===== config.mk =====
export PLATFORM = asap7
export DESIGN_NAME = bunch_timing_gen
export DESIGN_NICKNAME = d
export VERILOG_FILES = /design/src/rtl/bunch_timing_gen.sv
export SDC_FILE = /design/constraint.sdc
export NUM_CORES = 1
export LEC_CHECK = 0
export ABC_AREA = 0
export BUFFER_PORTS_ARGS = -buffer_cell BUFx2_ASAP7_75t_R
export CORE_ASPECT_RATIO = 0.7
export CORE_UTILIZATION = 66
export CORNER = TC
export DETAILED_ROUTE_END_ITERATION = 12
export PLACE_DENSITY = 0.88
export REMOVE_ABC_BUFFERS = 1
export SYNTH_ARGS = -nofsm -noshare
export SYNTH_HDL_FRONTEND = slang
export SYNTH_SLANG_ARGS = --single-unit

===== constraint.sdc =====
# times in ps, capacitances in fF
create_clock -name clk -period 1290 [get_ports clk]
set_input_delay 193.5 -clock clk [delete_from_list [all_inputs] [get_ports clk]]
set_output_delay 193.5 -clock clk [all_outputs]
set_load 1 [all_outputs]

===== src/rtl/bunch_timing_gen.sv =====
// Multi-bunch strobe / LUT-pulse generator: counts samples during a store window and strobes each bunch.
// Define BUNCH_ONEHOT_EN to drive the per-bunch one-hot strobe; otherwise bunch_strb_oh is tied low.
module bunch_timing_gen #(
    parameter int CNT_W       = 8,
    parameter int NB_W        = 3,
    parameter int MAX_BUNCHES = 4,
    parameter int NS_W        = 4,
    parameter int LUT_OFFSET  = 3
) (
    input  logic                   clk,
    input  logic                   rst_n,
    input  logic                   store_strb,
    input  logic [CNT_W-1:0]       b1_strobe,
    input  logic [CNT_W-1:0]       lut_strobe,
    input  logic [NB_W-1:0]        no_bunches,
    input  logic [NS_W-1:0]        no_samples,
    input  logic [CNT_W-1:0]       sample_spacing,
    output logic                   bunch_strb,
    output logic [NB_W-1:0]        bunch_idx,
    output logic [MAX_BUNCHES-1:0] bunch_strb_oh,
    output logic                   lut_cond,
    output logic                   seq_done,
    output logic                   cfg_err
);
    typedef enum logic [1:0] {IDLE, WAIT, STROBE, DONE} state_t;

    localparam logic [NB_W-1:0]  MAX_B   = NB_W'(MAX_BUNCHES);
    localparam logic [CNT_W-1:0] CNT_MAX = '1;
    localparam logic [CNT_W+1:0] END_MAX = {2'b00, CNT_MAX};

    state_t             state_q, state_d;
    logic [CNT_W-1:0]   i_q, i_d;
    logic               store_prev_q;
    logic [NB_W-1:0]    nb_q;
    logic [NS_W-1:0]    ns_q;
    logic [CNT_W-1:0]   sp_q;
    logic [CNT_W:0]     s_q, s_d;
    logic [CNT_W:0]     t_q, t_d;
    logic [NB_W-1:0]    k_q, k_d;
    logic [NB_W-1:0]    lk_q, lk_d;
    logic [NS_W-1:0]    w_cnt_q, w_cnt_d;
    logic               lut_act_q, lut_act_d;
    logic               strb_q, strb_d;
    logic [NB_W-1:0]    idx_q, idx_d;
    logic               lut_q, lut_d;
    logic               done_q, done_d;
    logic               err_q, err_d;

    logic [NB_W-1:0]    n_eff, k_inc;
    logic [NS_W-1:0]    w_eff;
    logic [CNT_W+1:0]   w_ext;
    logic [CNT_W:0]     s_next;
    logic               ovf_cur, ovf_next, sp_err, hit_cur, hit_next, rise;

    always_comb begin
        n_eff    = (nb_q > MAX_B) ? MAX_B : nb_q;
        w_eff    = (ns_q == '0) ? NS_W'(1) : ns_q;
        w_ext    = (CNT_W+2)'(w_eff);
        s_next   = s_q + {1'b0, sp_q};
        // Last sample of a window must still fit in the counter range.
        ovf_cur  = ({1'b0, s_q} + w_ext - (CNT_W+2)'(1)) > END_MAX;
        ovf_next = ({1'b0, s_next} + w_ext - (CNT_W+2)'(1)) > END_MAX;
        sp_err   = (n_eff >= NB_W'(2)) && ({2'b00, sp_q} < w_ext);
        hit_cur  = !s_q[CNT_W] && (i_q == s_q[CNT_W-1:0]);
        hit_next = !s_next[CNT_W] && (i_q == s_next[CNT_W-1:0]);
        rise     = store_strb && !store_prev_q;
        k_inc    = k_q + NB_W'(1);
        i_d      = !store_strb ? '0 : ((i_q == CNT_MAX) ? i_q : i_q + CNT_W'(1));
    end

    // Bunch sequencer
    always_comb begin
        state_d = state_q;
        s_d     = s_q;
        k_d     = k_q;
        w_cnt_d = w_cnt_q;
        strb_d  = 1'b0;
        idx_d   = idx_q;
        done_d  = 1'b0;
        err_d   = err_q;
        if (!store_strb) begin
            state_d = IDLE;
            s_d     = {1'b0, b1_strobe};
            k_d     = '0;
        end else begin
            case (state_q)
                IDLE: begin
                    if (rise) begin
                        err_d = 1'b0;
                        k_d   = '0;
                        if (n_eff == '0) begin
                            state_d = DONE;
                            done_d  = 1'b1;
                        end else if (sp_err || ovf_cur) begin
                            err_d   = 1'b1;
                            state_d = DONE;
                            done_d  = 1'b1;
                        end else if (hit_cur) begin
                            state_d = STROBE;
                            strb_d  = 1'b1;
                            idx_d   = '0;
                            w_cnt_d = w_eff - NS_W'(1);
                        end else begin
                            state_d = WAIT;
                        end
                    end
                end
                WAIT: begin
                    if (hit_cur) begin
                        state_d = STROBE;
                        strb_d  = 1'b1;
                        idx_d   = k_q;
                        w_cnt_d = w_eff - NS_W'(1);
                    end
                end
                STROBE: begin
                    if (w_cnt_q != '0) begin
                        strb_d  = 1'b1;
                        w_cnt_d = w_cnt_q - NS_W'(1);
                    end else begin
                        k_d = k_inc;
                        s_d = s_next;
                        if (k_inc == n_eff) begin
                            state_d = DONE;
                            done_d  = 1'b1;
                        end else if (ovf_next) begin
                            err_d   = 1'b1;
                            state_d = DONE;
                            done_d  = 1'b1;
                        end else if (hit_next) begin
                            // spacing == width: next window starts without a gap
                            strb_d  = 1'b1;
                            idx_d   = k_inc;
                            w_cnt_d = w_eff - NS_W'(1);
                        end else begin
                            state_d = WAIT;
                        end
                    end
                end
                DONE:    state_d = DONE;
                default: state_d = IDLE;
            endcase
        end
    end

    // LUT targets run on their own register, independent of the bunch sequencer
    always_comb begin
        t_d       = t_q;
        lk_d      = lk_q;
        lut_d     = 1'b0;
        lut_act_d = lut_act_q;
        if (!store_strb) begin
            t_d       = {1'b0, lut_strobe} + (CNT_W+1)'(LUT_OFFSET);
            lk_d      = '0;
            lut_act_d = 1'b0;
        end else begin
            if (rise)
                lut_act_d = 1'b1;
            if ((rise || lut_act_q) && (lk_q < n_eff) && !t_q[CNT_W] &&
                (i_q == t_q[CNT_W-1:0])) begin
                lut_d = 1'b1;
                lk_d  = lk_q + NB_W'(1);
                t_d   = t_q + {1'b0, sp_q};
            end
        end
    end

    always_ff @(posedge clk or negedge rst_n) begin
        if (!rst_n) begin
            state_q      <= IDLE;
            i_q          <= '0;
            store_prev_q <= 1'b1;  // a store already high at release is not a start
            nb_q         <= '0;
            ns_q         <= '0;
            sp_q         <= '0;
            s_q          <= '0;
            t_q          <= '0;
            k_q          <= '0;
            lk_q         <= '0;
            w_cnt_q      <= '0;
            lut_act_q    <= 1'b0;
            strb_q       <= 1'b0;
            idx_q        <= '0;
            lut_q        <= 1'b0;
            done_q       <= 1'b0;
            err_q        <= 1'b0;
        end else begin
            state_q      <= state_d;
            i_q          <= i_d;
            store_prev_q <= store_strb;
            if (!store_strb) begin
                nb_q <= no_bunches;
                ns_q <= no_samples;
                sp_q <= sample_spacing;
            end
            s_q          <= s_d;
            t_q          <= t_d;
            k_q          <= k_d;
            lk_q         <= lk_d;
            w_cnt_q      <= w_cnt_d;
            lut_act_q    <= lut_act_d;
            strb_q       <= strb_d;
            idx_q        <= idx_d;
            lut_q        <= lut_d;
            done_q       <= done_d;
            err_q        <= err_d;
        end
    end

    assign bunch_strb = strb_q;
    assign bunch_idx  = idx_q;
    assign lut_cond   = lut_q;
    assign seq_done   = done_q;
    assign cfg_err    = err_q;

`ifdef BUNCH_ONEHOT_EN
    logic [MAX_BUNCHES-1:0] oh_q;

    always_ff @(posedge clk or negedge rst_n) begin
        if (!rst_n)
            oh_q <= '0;
        else
            oh_q <= strb_d ? (MAX_BUNCHES'(1) << idx_d) : '0;
    end

    assign bunch_strb_oh = oh_q;
`else
    assign bunch_strb_oh = '0;
`endif

endmodule


==> results of run 1 <==
## kinds of logic after synthesis
| kind of cell | Yosys count | synth area share (%) |
|---|---|---|
| compound gates | 176 | 26.7 |
| simple gates | 173 | 20.8 |
| buf+inv | 100 | 8.07 |
| flops | 62 | 30.2 |
| xor+xnor | 56 | 11.6 |
| fa+ha+maj | 11 | 2.51 |
| other cells | 2 | 0.112 |
## final cells by class
class | count | share of cell area, %
clock buffers | 9 | 1.10
clock inverters | 7 | 0.717
inverters | 54 | 2.85
multi-input cells | 416 | 57.6
flip-flops and latches | 62 | 28.2
well taps | 66 | 2.31
tie cells | 66 | 3.46
repair buffers | 43 | 3.81
## worst paths after layout
path / to / slack [ps] / startpoint
min in group asynchronous: w_cnt_q[1]$_DFFE_PN0P_ / 171 / rst_n
setup / recovery: w_cnt_q[0]$_DFFE_PN0P_ / 764 / sp_q[0]$_DFFE_PN0N_
setup reg to reg: w_cnt_q[0]$_DFFE_PN0P_ / 764 / sp_q[0]$_DFFE_PN0N_
max in group asynchronous: store_prev_q$_DFF_PN1_ / 1027 / rst_n
hold reg to reg: cfg_err$_DFFE_PN0P_ / 59 / cfg_err$_DFFE_PN0P_
hold / removal: cfg_err$_DFFE_PN0P_ / 59 / cfg_err$_DFFE_PN0P_
## flip-flops by register name, summed over array words and instances, names as in the netlist
| register | flops |
|---|---|
| s_q | 9 |
| t_q | 9 |
| i_q | 8 |
| sp_q | 8 |
| ns_q | 4 |
| w_cnt_q | 4 |
| bunch_idx | 3 |
| k_q | 3 |
| lk_q | 3 |
| nb_q | 3 |
| state_q | 2 |
| bunch_strb | 1 |
| cfg_err | 1 |
| lut_act_q | 1 |
| lut_cond | 1 |
| seq_done | 1 |
| store_prev_q | 1 |
## power groups by stage
stage | Sequential (W) | Clock [W] | Combinational [W]
global route | 0.0000652 | 0.0000410 | 0.000101
CTS | 0.0000643 | 0.0000391 | 0.0000964
floorplan | 0.0000634 | 0 | 0.0000823
global placement | 0.0000653 | 0 | 0.0000945
detailed placement | 0.0000655 | 0 | 0.0000962
finish | 0.0000645 | 0.0000390 | 0.0000974
## synthesized netlist by cell type, drive strengths merged (3+ instances only)
library cell	instances	area, um2
AO32	6	0.700
OR4	5	0.510
AOI211	9	1.57
OR2	14	1.22
MAJ	4	0.525
NAND3	6	0.962
OAI21	18	2.10
DFFASRHQN	62	23.5
NOR2	14	1.22
AND2	32	2.80
XOR2	10	1.60
OR5	3	0.350
XNOR2	46	7.44
NAND2	34	2.97
AO22	8	1.05
INV	54	2.38
AO21	58	5.10
OA21	14	1.43
AND5	5	0.583
AND3	29	2.54
AOI22	3	0.437
AND4	11	1.12
AOI21	15	1.75
FA	7	1.43
AO211	7	1.63
OA211	27	3.15
AO221	4	0.583
OR3	18	1.57
BUF	46	3.91
## per-stage QoR
step,cell area [um2],hold WS (ps)
6_report,83.4,58.8
5_1_grt,83.4,61.2
4_1_cts,83.4,59.0
3_5_place_dp,81.9,59.8
3_3_place_gp,81.9,58.4
2_1_floorplan,76.7,56.2
## metal layers
layer,wire [um],vias to the layer above,part of all wire (%),track usage [%]
M1,-,2075,-,-
M2,552,3144,35,29.0
M3,738,502,47,22.1
M4,225,47,14,3.29
M5,43,0,2.8,2.65
M6,0,0,0,0
M7,0,-,0,0
## placed cells by master, fill, tap and decap left out, types with 15 or more instances in the layout
master / Yosys / layout
OA211x2_ASAP7_75t_R: 27 / 27
XNOR2x2_ASAP7_75t_R: 42 / 42
BUFx2_ASAP7_75t_R: 36 / 40
INVx1_ASAP7_75t_R: 53 / 53
TIEHIx1_ASAP7_75t_R: 1 / 62
NAND2x1_ASAP7_75t_R: 34 / 34
OR3x1_ASAP7_75t_R: 18 / 18
DFFASRHQNx1_ASAP7_75t_R: 62 / 62
AND3x1_ASAP7_75t_R: 29 / 29
AOI21x1_ASAP7_75t_R: 15 / 15
AO21x1_ASAP7_75t_R: 56 / 56
OAI21x1_ASAP7_75t_R: 18 / 18
AND2x2_ASAP7_75t_R: 32 / 32
==> impl_metrics.ini, run 1 <==
[run_status]
result_of_the_run = finished clean

[layout]
fillCellCount = 604
multiInputGateArea_um2 = 48.0
finish.cell_count_without_fillers = 723
num-nets-final = 693
finalCoreUtilization_pct = 72.5
insertedDiodeCount = 0
areaGrowthSynthToFinish_pct = 7.08
layout-drive-gt1-share_pct = 33.0
final-seq-area_um2 = 23.5

[pwr]
vdd_ir_drop_max_mv = 0.829
switch_share_pct = 42.4
power.net_switching_w = 0.0000852
power.internal_w = 0.000116
power.clock.fraction_pct = 19.4
p_leak_nw = 55.3
power.combinational.fraction_pct = 48.5
powerDensity_nw_per_um2 = 2410
post-layout-total-power_w = 0.000201
power.sequential.fraction_pct = 32.1

[synth]
synth-warning-count = 1
post_synth.cell_area_avg_um2 = 0.134
yosys_register_bits = 62
synth_cells = 580
synth.lib_cells_used.distinct = 44
ys_seq_area_share_pct = 30.2
syn-cell-area_um2 = 77.9
synth_ff_type = DFFASRHQNx1_ASAP7_75t_R
postSynth.asyncResetShare_pct = 100

[drt]
remaining_drc_errors = 0
drt_pass1_iterations = 4
detailedRoute.firstIterationViolations = 210
routed_wirelength_mm = 1.56
drtAntennaViolNets = 0
via_count = 5768
post_drt_via_cell_ratio = 7.98
routed_wire_length_per_instance_um = 2.16

[timing]
worst_pin_slew_ps = 193
final-hold-violation-count = 0
max_freq_mhz = 1900
timing.setup.tns_ps = 0
setup-violations-final = 0
final.min_clock_period_ps = 526
grt_setup_unrepaired = no
slew_headroom_pct = 39.7
total_count_of_max_transition_violations_in_the_final_report = 0
fin_worst_skew_ps = 3.87
post-route-worst-setup-slack_ps = 764
final_min_period_over_clock_period_pct = 40.8

[clock_tree]
ctsResizeCount = 0
numCtsBuffers = 9
holdBufCountCts = 0
insertion_delay_ps = 64
cts_tree = built
postCtsSetupRepairBufs = 0
cts.path.max_buffers = 2
clock_edge_transition_at_the_registers_on_the_reported_setup_and_hold_paths_ps = 23
cts.sink_count = 62
clk_root_buffer_cell = BUFx4_ASAP7_75t_R
clock_tree.htree_level_count = 3

[placed_design]
pre_cts_ws_ps = 772
post-place-cells = 707
port-buffer-count = 40
globalplace.congestion = 0.601
place_hpwl_mm = 1.19

[critical_path]
worstPathArrival_ps = 573
timing_worst_setup_path_type = reg2reg
critPathMaxFanout = 10
worst-r2r-cell-count = 8
cp_cell_sequence = NOR2x1, FAx1, XNOR2x2, AND3x1, AND5x1, AND3x1, AO211x2, AND3x1
cpLargestDelayFamily = simple AND/OR/NAND/NOR gates
timing.critical_path.mode_cell = AND3x1_ASAP7_75t_R
timing.critical_path.slowest_cell_delay_ps = 122
crit_path_slowest_cell = FAx1_ASAP7_75t_R
timing.critical_path.to_type = register
start_kind = register
data_required_time_of_the_critical_path_ps = 1337
worst-path-stages = 8
worstPathBufferInverterCount = 0

[floorplanning]
floorplan.initialDensity_pct = 67.7
boundaryPins = 45
die_area_um2 = 166
floorplan.die.height_um = 11.1
die-width_um = 15.0
floorplan.core_area_um2 = 115
floorplan.rows = 33

[hold_path]
hold_path_class = reg2reg
hold-path-cell-count = 1

[run]
drv.max_cap_violation_count = 0

[global_routing]
grt_pass1_wl_mm = 2.50
global_route.overflow_total = 0
first_global_vias = 5073
grt_usage_pct = 11.6
grt_start_max_net_pins = 63
(Power assumes the default switching activity.)
==> run 2: changes to the inputs <==
ABC_AREA = 1   (was 0)
CORE_UTILIZATION = 62   (was 66)
PLACE_DENSITY = 0.83   (was 0.88)
clock period = 510 ps   (was 1290 ps; I/O delays follow)
==> impl_metrics.ini, run 2 <==
[timing]
final_min_period_over_clock_period_pct = 92.2
final-hold-violation-count = 0
timing.setup.tns_ps = 0
setup-violations-final = 0
max_freq_mhz = 2130
fin_worst_skew_ps = 4.43
grt_setup_unrepaired = no
total_count_of_max_transition_violations_in_the_final_report = 0
slew_headroom_pct = 33.5
final.min_clock_period_ps = 470
worst_pin_slew_ps = 213

[global_routing]
global_route.overflow_total = 0
grt_usage_pct = 11.1
first_global_vias = 5523
grt_pass1_wl_mm = 2.65
grt_start_max_net_pins = 45

[critical_path]
critical_path.reg2reg.startpoint = t_q[0]$_DFFE_PN0P_
worst_r2r_endpoint = t_q[7]$_DFFE_PN0P_
critPathMaxFanout = 5
timing_worst_setup_path_type = reg2reg
timing.critical_path.to = t_q[7]$_DFFE_PN0P_
worst-r2r-cell-count = 16
worstPathArrival_ps = 519
crit_start = t_q[0]$_DFFE_PN0P_
cp_cell_sequence = NOR2x1, FAx1, INVx1, FAx1, INVx1, FAx1, INVx1, FAx1, INVx1, FAx1, INVx1, FAx1, OR3x1, AND3x1, OA21x2, AO21x1
cpLargestDelayFamily = adder cells
timing.critical_path.slowest_cell_delay_ps = 81
data_required_time_of_the_critical_path_ps = 558
worst-path-stages = 16
start_kind = register
timing.critical_path.to_type = register
worstPathBufferInverterCount = 5
crit_path_slowest_cell = DFFASRHQNx1_ASAP7_75t_R
timing.critical_path.mode_cell = FAx1_ASAP7_75t_R
setup.reg_to_reg.worst_slack_ps = 40

[placed_design]
place_hpwl_mm = 1.29
post-place-cells = 828
port-buffer-count = 40
globalplace.congestion = 0.599

[hold_path]
hold_path_class = in2reg

[drt]
m3_length_um = 780
detailedRoute.firstIterationViolations = 200
m2_length_um = 602
remaining_drc_errors = 0
drtAntennaViolNets = 0
drt_pass1_iterations = 4
post_drt_via_cell_ratio = 7.09
via_count = 5998
routed_wirelength_mm = 1.60
routed_wire_length_per_instance_um = 1.89
dr_wl_m4_um = 181

[floorplanning]
die_area_um2 = 183
floorplan.initialDensity_pct = 63.4
floorplan.rows = 35
die-width_um = 15.8
floorplan.core_area_um2 = 130
floorplan.die.height_um = 11.6
boundaryPins = 45

[synth]
synth_comb_area_leader = simple AND/OR/NAND/NOR gates
synth_adder_area_share_pct = 1.74
syn-cell-area_um2 = 82.2
yosys_register_bits = 62
synth_compound_gate_area_share_pct = 24.6
most_instantiated_library_cell_after_synthesis = INVx1_ASAP7_75t_R
synth-warning-count = 1
netlist.area_leader.share_pct = 28.6
synth_common_cells = INVx1_ASAP7_75t_R (124), NOR2x1_ASAP7_75t_R (84), NAND2x1_ASAP7_75t_R (70), DFFASRHQNx1_ASAP7_75t_R (62), AO21x1_ASAP7_75t_R (52)
post_synth.cell_area_avg_um2 = 0.121
ys_top_cells_by_area = DFFASRHQNx1_ASAP7_75t_R (29%), NOR2x1_ASAP7_75t_R (8.9%), NAND2x1_ASAP7_75t_R (7.5%)
postSynth.asyncResetShare_pct = 100
basic_gate_share_of_the_synthesized_area_counting_and_or_nand_and_nor_cells_pct = 26.3
ys_seq_area_share_pct = 28.6
synth_cells = 682
synthXorXnorAreaFrac_pct = 8.20
synth_ff_type = DFFASRHQNx1_ASAP7_75t_R
synth.lib_cells_used.distinct = 37
yosys.area.top_type = DFFASRHQNx1_ASAP7_75t_R

[layout]
most_common_library_cell_in_the_layout_ignoring_fill_and_taps = INVx1_ASAP7_75t_R
insertedDiodeCount = 0
layout-drive-gt1-share_pct = 20.2
multiInputGateArea_um2 = 50.0
num-nets-final = 812
most-common-layout-cells = INVx1_ASAP7_75t_R (123), NOR2x1_ASAP7_75t_R (84), NAND2x1_ASAP7_75t_R (70)
fillCellCount = 665
finish.cell_count_without_fillers = 846
reg_top3 = s_q (9), t_q (9)
areaGrowthSynthToFinish_pct = 9.42
final-seq-area_um2 = 23.5

[clock_tree]
cts_tree = built
ctsResizeCount = 0
clk_root_buffer_cell = BUFx4_ASAP7_75t_R
cts.path.max_buffers = 2
clock_tree.htree_level_count = 3
clock_edge_transition_at_the_registers_on_the_reported_setup_and_hold_paths_ps = 25
cts.sink_count = 62
insertion_delay_ps = 65
numCtsBuffers = 9
holdBufCountCts = 0
postCtsSetupRepairBufs = 0

[pwr]
powerDensity_nw_per_um2 = 7940
p_leak_nw = 57.7
vdd_ir_drop_max_mv = 2.23

[run]
drv.max_cap_violation_count = 0

[run_status]
result_of_the_run = finished clean
[run 2: cells by family after synthesis]
| group | Yosys count |
|---|---|
| flip-flops | 62 |
| AO/OA/AOI/OAI | 180 |
| adder cells (fa/ha/maj) | 7 |
| other | 2 |
| AND/OR/NAND/NOR | 226 |
| buffers and inverters | 163 |
| XOR/XNOR | 42 |
[run 2: how the worst min path moves through the flow]
stage	start	to	depth (start not counted)
floorplan	rst_n	store_prev_q$_DFF_PN1_	0
global placement	cfg_err$_DFFE_PN0P_	cfg_err$_DFFE_PN0P_	1
detailed placement	cfg_err$_DFFE_PN0P_	cfg_err$_DFFE_PN0P_	1
CTS	sample_spacing[2]	sp_q[2]$_DFFE_PN0N_	2
global route	sample_spacing[6]	sp_q[6]$_DFFE_PN0N_	2
finish	no_samples[1]	ns_q[1]$_DFFE_PN0N_	2
[run 2: layout make-up]
class | instances | share of cell area, %
clock buffer | 12 | 1.70
clock inverter | 4 | 0.470
inverter | 127 | 6.26
multi-input combinational | 455 | 55.6
sequential | 62 | 26.1
tap | 70 | 2.27
tie | 66 | 3.21
timing repair buffer | 50 | 4.35
[run 2: through the flow]
| step | utilization (%) | setup slack [ps] | power (W) | hold slack [ps] | cell area (um2) |
|---|---|---|---|---|---|
| final | 69.4 | 39.5 | 0.000714 | 27.3 | 89.9 |
| after global routing | 69.4 | 21.5 | 0.000741 | 23.6 | 89.9 |
| after CTS | 69.2 | 14.8 | 0.000711 | 27.2 | 89.7 |
| after detailed placement | 67.7 | 18.6 | 0.000589 | 57.6 | 87.7 |
| after global placement | 67.7 | 34.6 | 0.000582 | 56.7 | 87.7 |
| after floorplan | - | 51.9 | 0.000532 | 49.8 | 82.0 |
[run 2: report_power, final]
part | internal, W | leakage (nW) | total, W | switching, W
Clock | 0.0000612 | 2.53 | 0.000124 | 0.0000627
Sequential | 0.000140 | 10.1 | 0.000177 | 0.0000365
Combinational | 0.000170 | 45.1 | 0.000414 | 0.000243
Total | 0.000372 | 57.7 | 0.000714 | 0.000343
[run 2: layer usage]
metal	part of all wire [%]	vias up	GRT usage [%]
M1	-	2272	-
M2	38	3254	27.8
M3	49	421	21.5
M4	11	51	2.66
M5	2.4	0	2.36
M6	0	0	0
M7	0	-	0.0317
==> run 3: changes to the inputs <==
CORE_UTILIZATION = 66   (was 62)
PLACE_DENSITY = 0.88   (was 0.83)
clock period = 584 ps   (was 510 ps; I/O delays follow)
==> impl_metrics.ini, run 3 (synthesis results as in run 2) <==
[floorplanning]
floorplan.initialDensity_pct = 67.4
die_area_um2 = 174
floorplan.core_area_um2 = 122
die-width_um = 15.3
floorplan.rows = 34
floorplan.die.height_um = 11.3
boundaryPins = 45

[layout]
most-common-layout-cells = INVx1_ASAP7_75t_R (123), NOR2x1_ASAP7_75t_R (84), NAND2x1_ASAP7_75t_R (70)
finalCoreUtilization_pct = 72.9
finish.cell_count_without_fillers = 836
areaGrowthSynthToFinish_pct = 8.20
multiInputGateArea_um2 = 50.0
fillCellCount = 633
layout-drive-gt1-share_pct = 19.4
insertedDiodeCount = 0
final-seq-area_um2 = 23.5
reg_top3 = s_q (9), t_q (9)
most_common_library_cell_in_the_layout_ignoring_fill_and_taps = INVx1_ASAP7_75t_R
num-nets-final = 805

[drt]
drt_pass1_iterations = 4
routed_wirelength_mm = 1.65
routed_wire_length_per_instance_um = 1.97
detailedRoute.firstIterationViolations = 129
drtAntennaViolNets = 0
via_count = 6008
post_drt_via_cell_ratio = 7.19
remaining_drc_errors = 0

[critical_path]
worstPathBufferInverterCount = 2
timing.critical_path.mode_cell = NAND2x1_ASAP7_75t_R
timing.critical_path.to_type = register
timing.critical_path.slowest_cell_delay_ps = 110
worstPathArrival_ps = 537
cp_cell_sequence = INVx1, FAx1, XNOR2x2, NAND2x1, AOI21x1, OAI21x1, NOR2x1, NAND3x1, INVx1, NAND2x1, NOR2x1, OAI21x1, NAND2x1, NAND2x1
crit_path_slowest_cell = FAx1_ASAP7_75t_R
data_required_time_of_the_critical_path_ps = 630
timing_worst_setup_path_type = reg2reg
critPathMaxFanout = 5
cpLargestDelayFamily = simple AND/OR/NAND/NOR gates
start_kind = register

[clock_tree]
cts.sink_count = 62
cts.path.max_buffers = 2
clock_edge_transition_at_the_registers_on_the_reported_setup_and_hold_paths_ps = 23
clock_tree.htree_level_count = 3
insertion_delay_ps = 63
cts_tree = built
ctsResizeCount = 0
clk_root_buffer_cell = BUFx4_ASAP7_75t_R
holdBufCountCts = 0
postCtsSetupRepairBufs = 0
numCtsBuffers = 9

[timing]
final.min_clock_period_ps = 491
post-route-worst-setup-slack_ps = 92.7
final-hold-violation-count = 0
slew_headroom_pct = 37.3
setup-violations-final = 0
total_count_of_max_transition_violations_in_the_final_report = 0
grt_setup_unrepaired = no
final_min_period_over_clock_period_pct = 84.1
timing.setup.tns_ps = 0
max_freq_mhz = 2040
worst_pin_slew_ps = 201
fin_worst_skew_ps = 3.51

[global_routing]
global_route.overflow_total = 0
grt_pass1_wl_mm = 2.69
first_global_vias = 5686
grt_start_max_net_pins = 63
grt_usage_pct = 12.2

[pwr]
switch_share_pct = 47.9
p_leak_nw = 56.4
power.sequential.fraction_pct = 25.7
power.net_switching_w = 0.000294
power.combinational.fraction_pct = 58.2
post-layout-total-power_w = 0.000614
power.internal_w = 0.000320
powerDensity_nw_per_um2 = 6900
vdd_ir_drop_max_mv = 1.88
power.clock.fraction_pct = 16.1

[run_status]
result_of_the_run = finished clean

[placed_design]
port-buffer-count = 40
globalplace.congestion = 0.625
pre_cts_ws_ps = 97.0
post-place-cells = 821
place_hpwl_mm = 1.31

[hold_path]
hold_path_class = in2reg

[run]
drv.max_cap_violation_count = 0
-- run 3: worst paths after layout --
| check | to | depth (start not counted) | slack (ps) | startpoint |
|---|---|---|---|---|
| worst min register to register | cfg_err$_DFFE_PN0P_ | 1 | 56 | cfg_err$_DFFE_PN0P_ |
| worst max register to register | w_cnt_q[0]$_DFFE_PN0P_ | 14 | 93 | sp_q[1]$_DFFE_PN0N_ |
| min in group asynchronous | lut_cond$_DFF_PN0_ | 2 | 65 | rst_n |
| worst max-delay path | w_cnt_q[0]$_DFFE_PN0P_ | 14 | 93 | sp_q[1]$_DFFE_PN0N_ |
| max in group asynchronous | store_prev_q$_DFF_PN1_ | 2 | 440 | rst_n |
| worst min-delay path | nb_q[0]$_DFFE_PN0N_ | 2 | 41 | no_bunches[0] |
-- run 3: layout make-up --
class                   count  area share [%]
clock inverters             2           0.180
tie cells                  66            3.25
multi-input cells         455            56.2
clock buffers              13            1.77
flip-flops and latches     62            26.4
repair buffers             43            3.57
inverters                 127            6.33
well taps                  68            2.23
-- run 3: power groups by stage --
stage	registers [W]	logic, W	clock network (W)
floorplan	0.000154	0.000311	0
global placement	0.000160	0.000346	0
detailed placement	0.000160	0.000354	0
CTS	0.000158	0.000355	0.0000988
global route	0.000160	0.000372	0.000103
finish	0.000158	0.000357	0.0000988
-- run 3: worst register-to-register path, stage delays in order, from the launching register on --
cell	delay [ps]
DFFASRHQNx1_ASAP7_75t_R	83
INVx1_ASAP7_75t_R	44
FAx1_ASAP7_75t_R	111
XNOR2x2_ASAP7_75t_R	45
NAND2x1_ASAP7_75t_R	15
AOI21x1_ASAP7_75t_R	13
OAI21x1_ASAP7_75t_R	11
NOR2x1_ASAP7_75t_R	18
NAND3x1_ASAP7_75t_R	20
INVx1_ASAP7_75t_R	13
NAND2x1_ASAP7_75t_R	23
NOR2x1_ASAP7_75t_R	18
OAI21x1_ASAP7_75t_R	29
NAND2x1_ASAP7_75t_R	16
NAND2x1_ASAP7_75t_R	15
-- run 3: through the flow --
step,hold slack [ps],instance area [um2]
global placement,56.6,87.2
floorplan,54.8,82.0
detailed placement,56.8,87.2
CTS,40.2,88.9
global route,37.5,88.9
finish,40.7,88.9
-- run 3: per-layer routing --
metal | global-route usage (%) | wire length, um | share of wire (%)
M2 | 29.0 | 582 | 35
M3 | 24.7 | 816 | 50
M4 | 3.05 | 213 | 13
M5 | 2.43 | 32 | 1.9
M6 | 0 | 0 | 0
M7 | 0 | 0 | 0
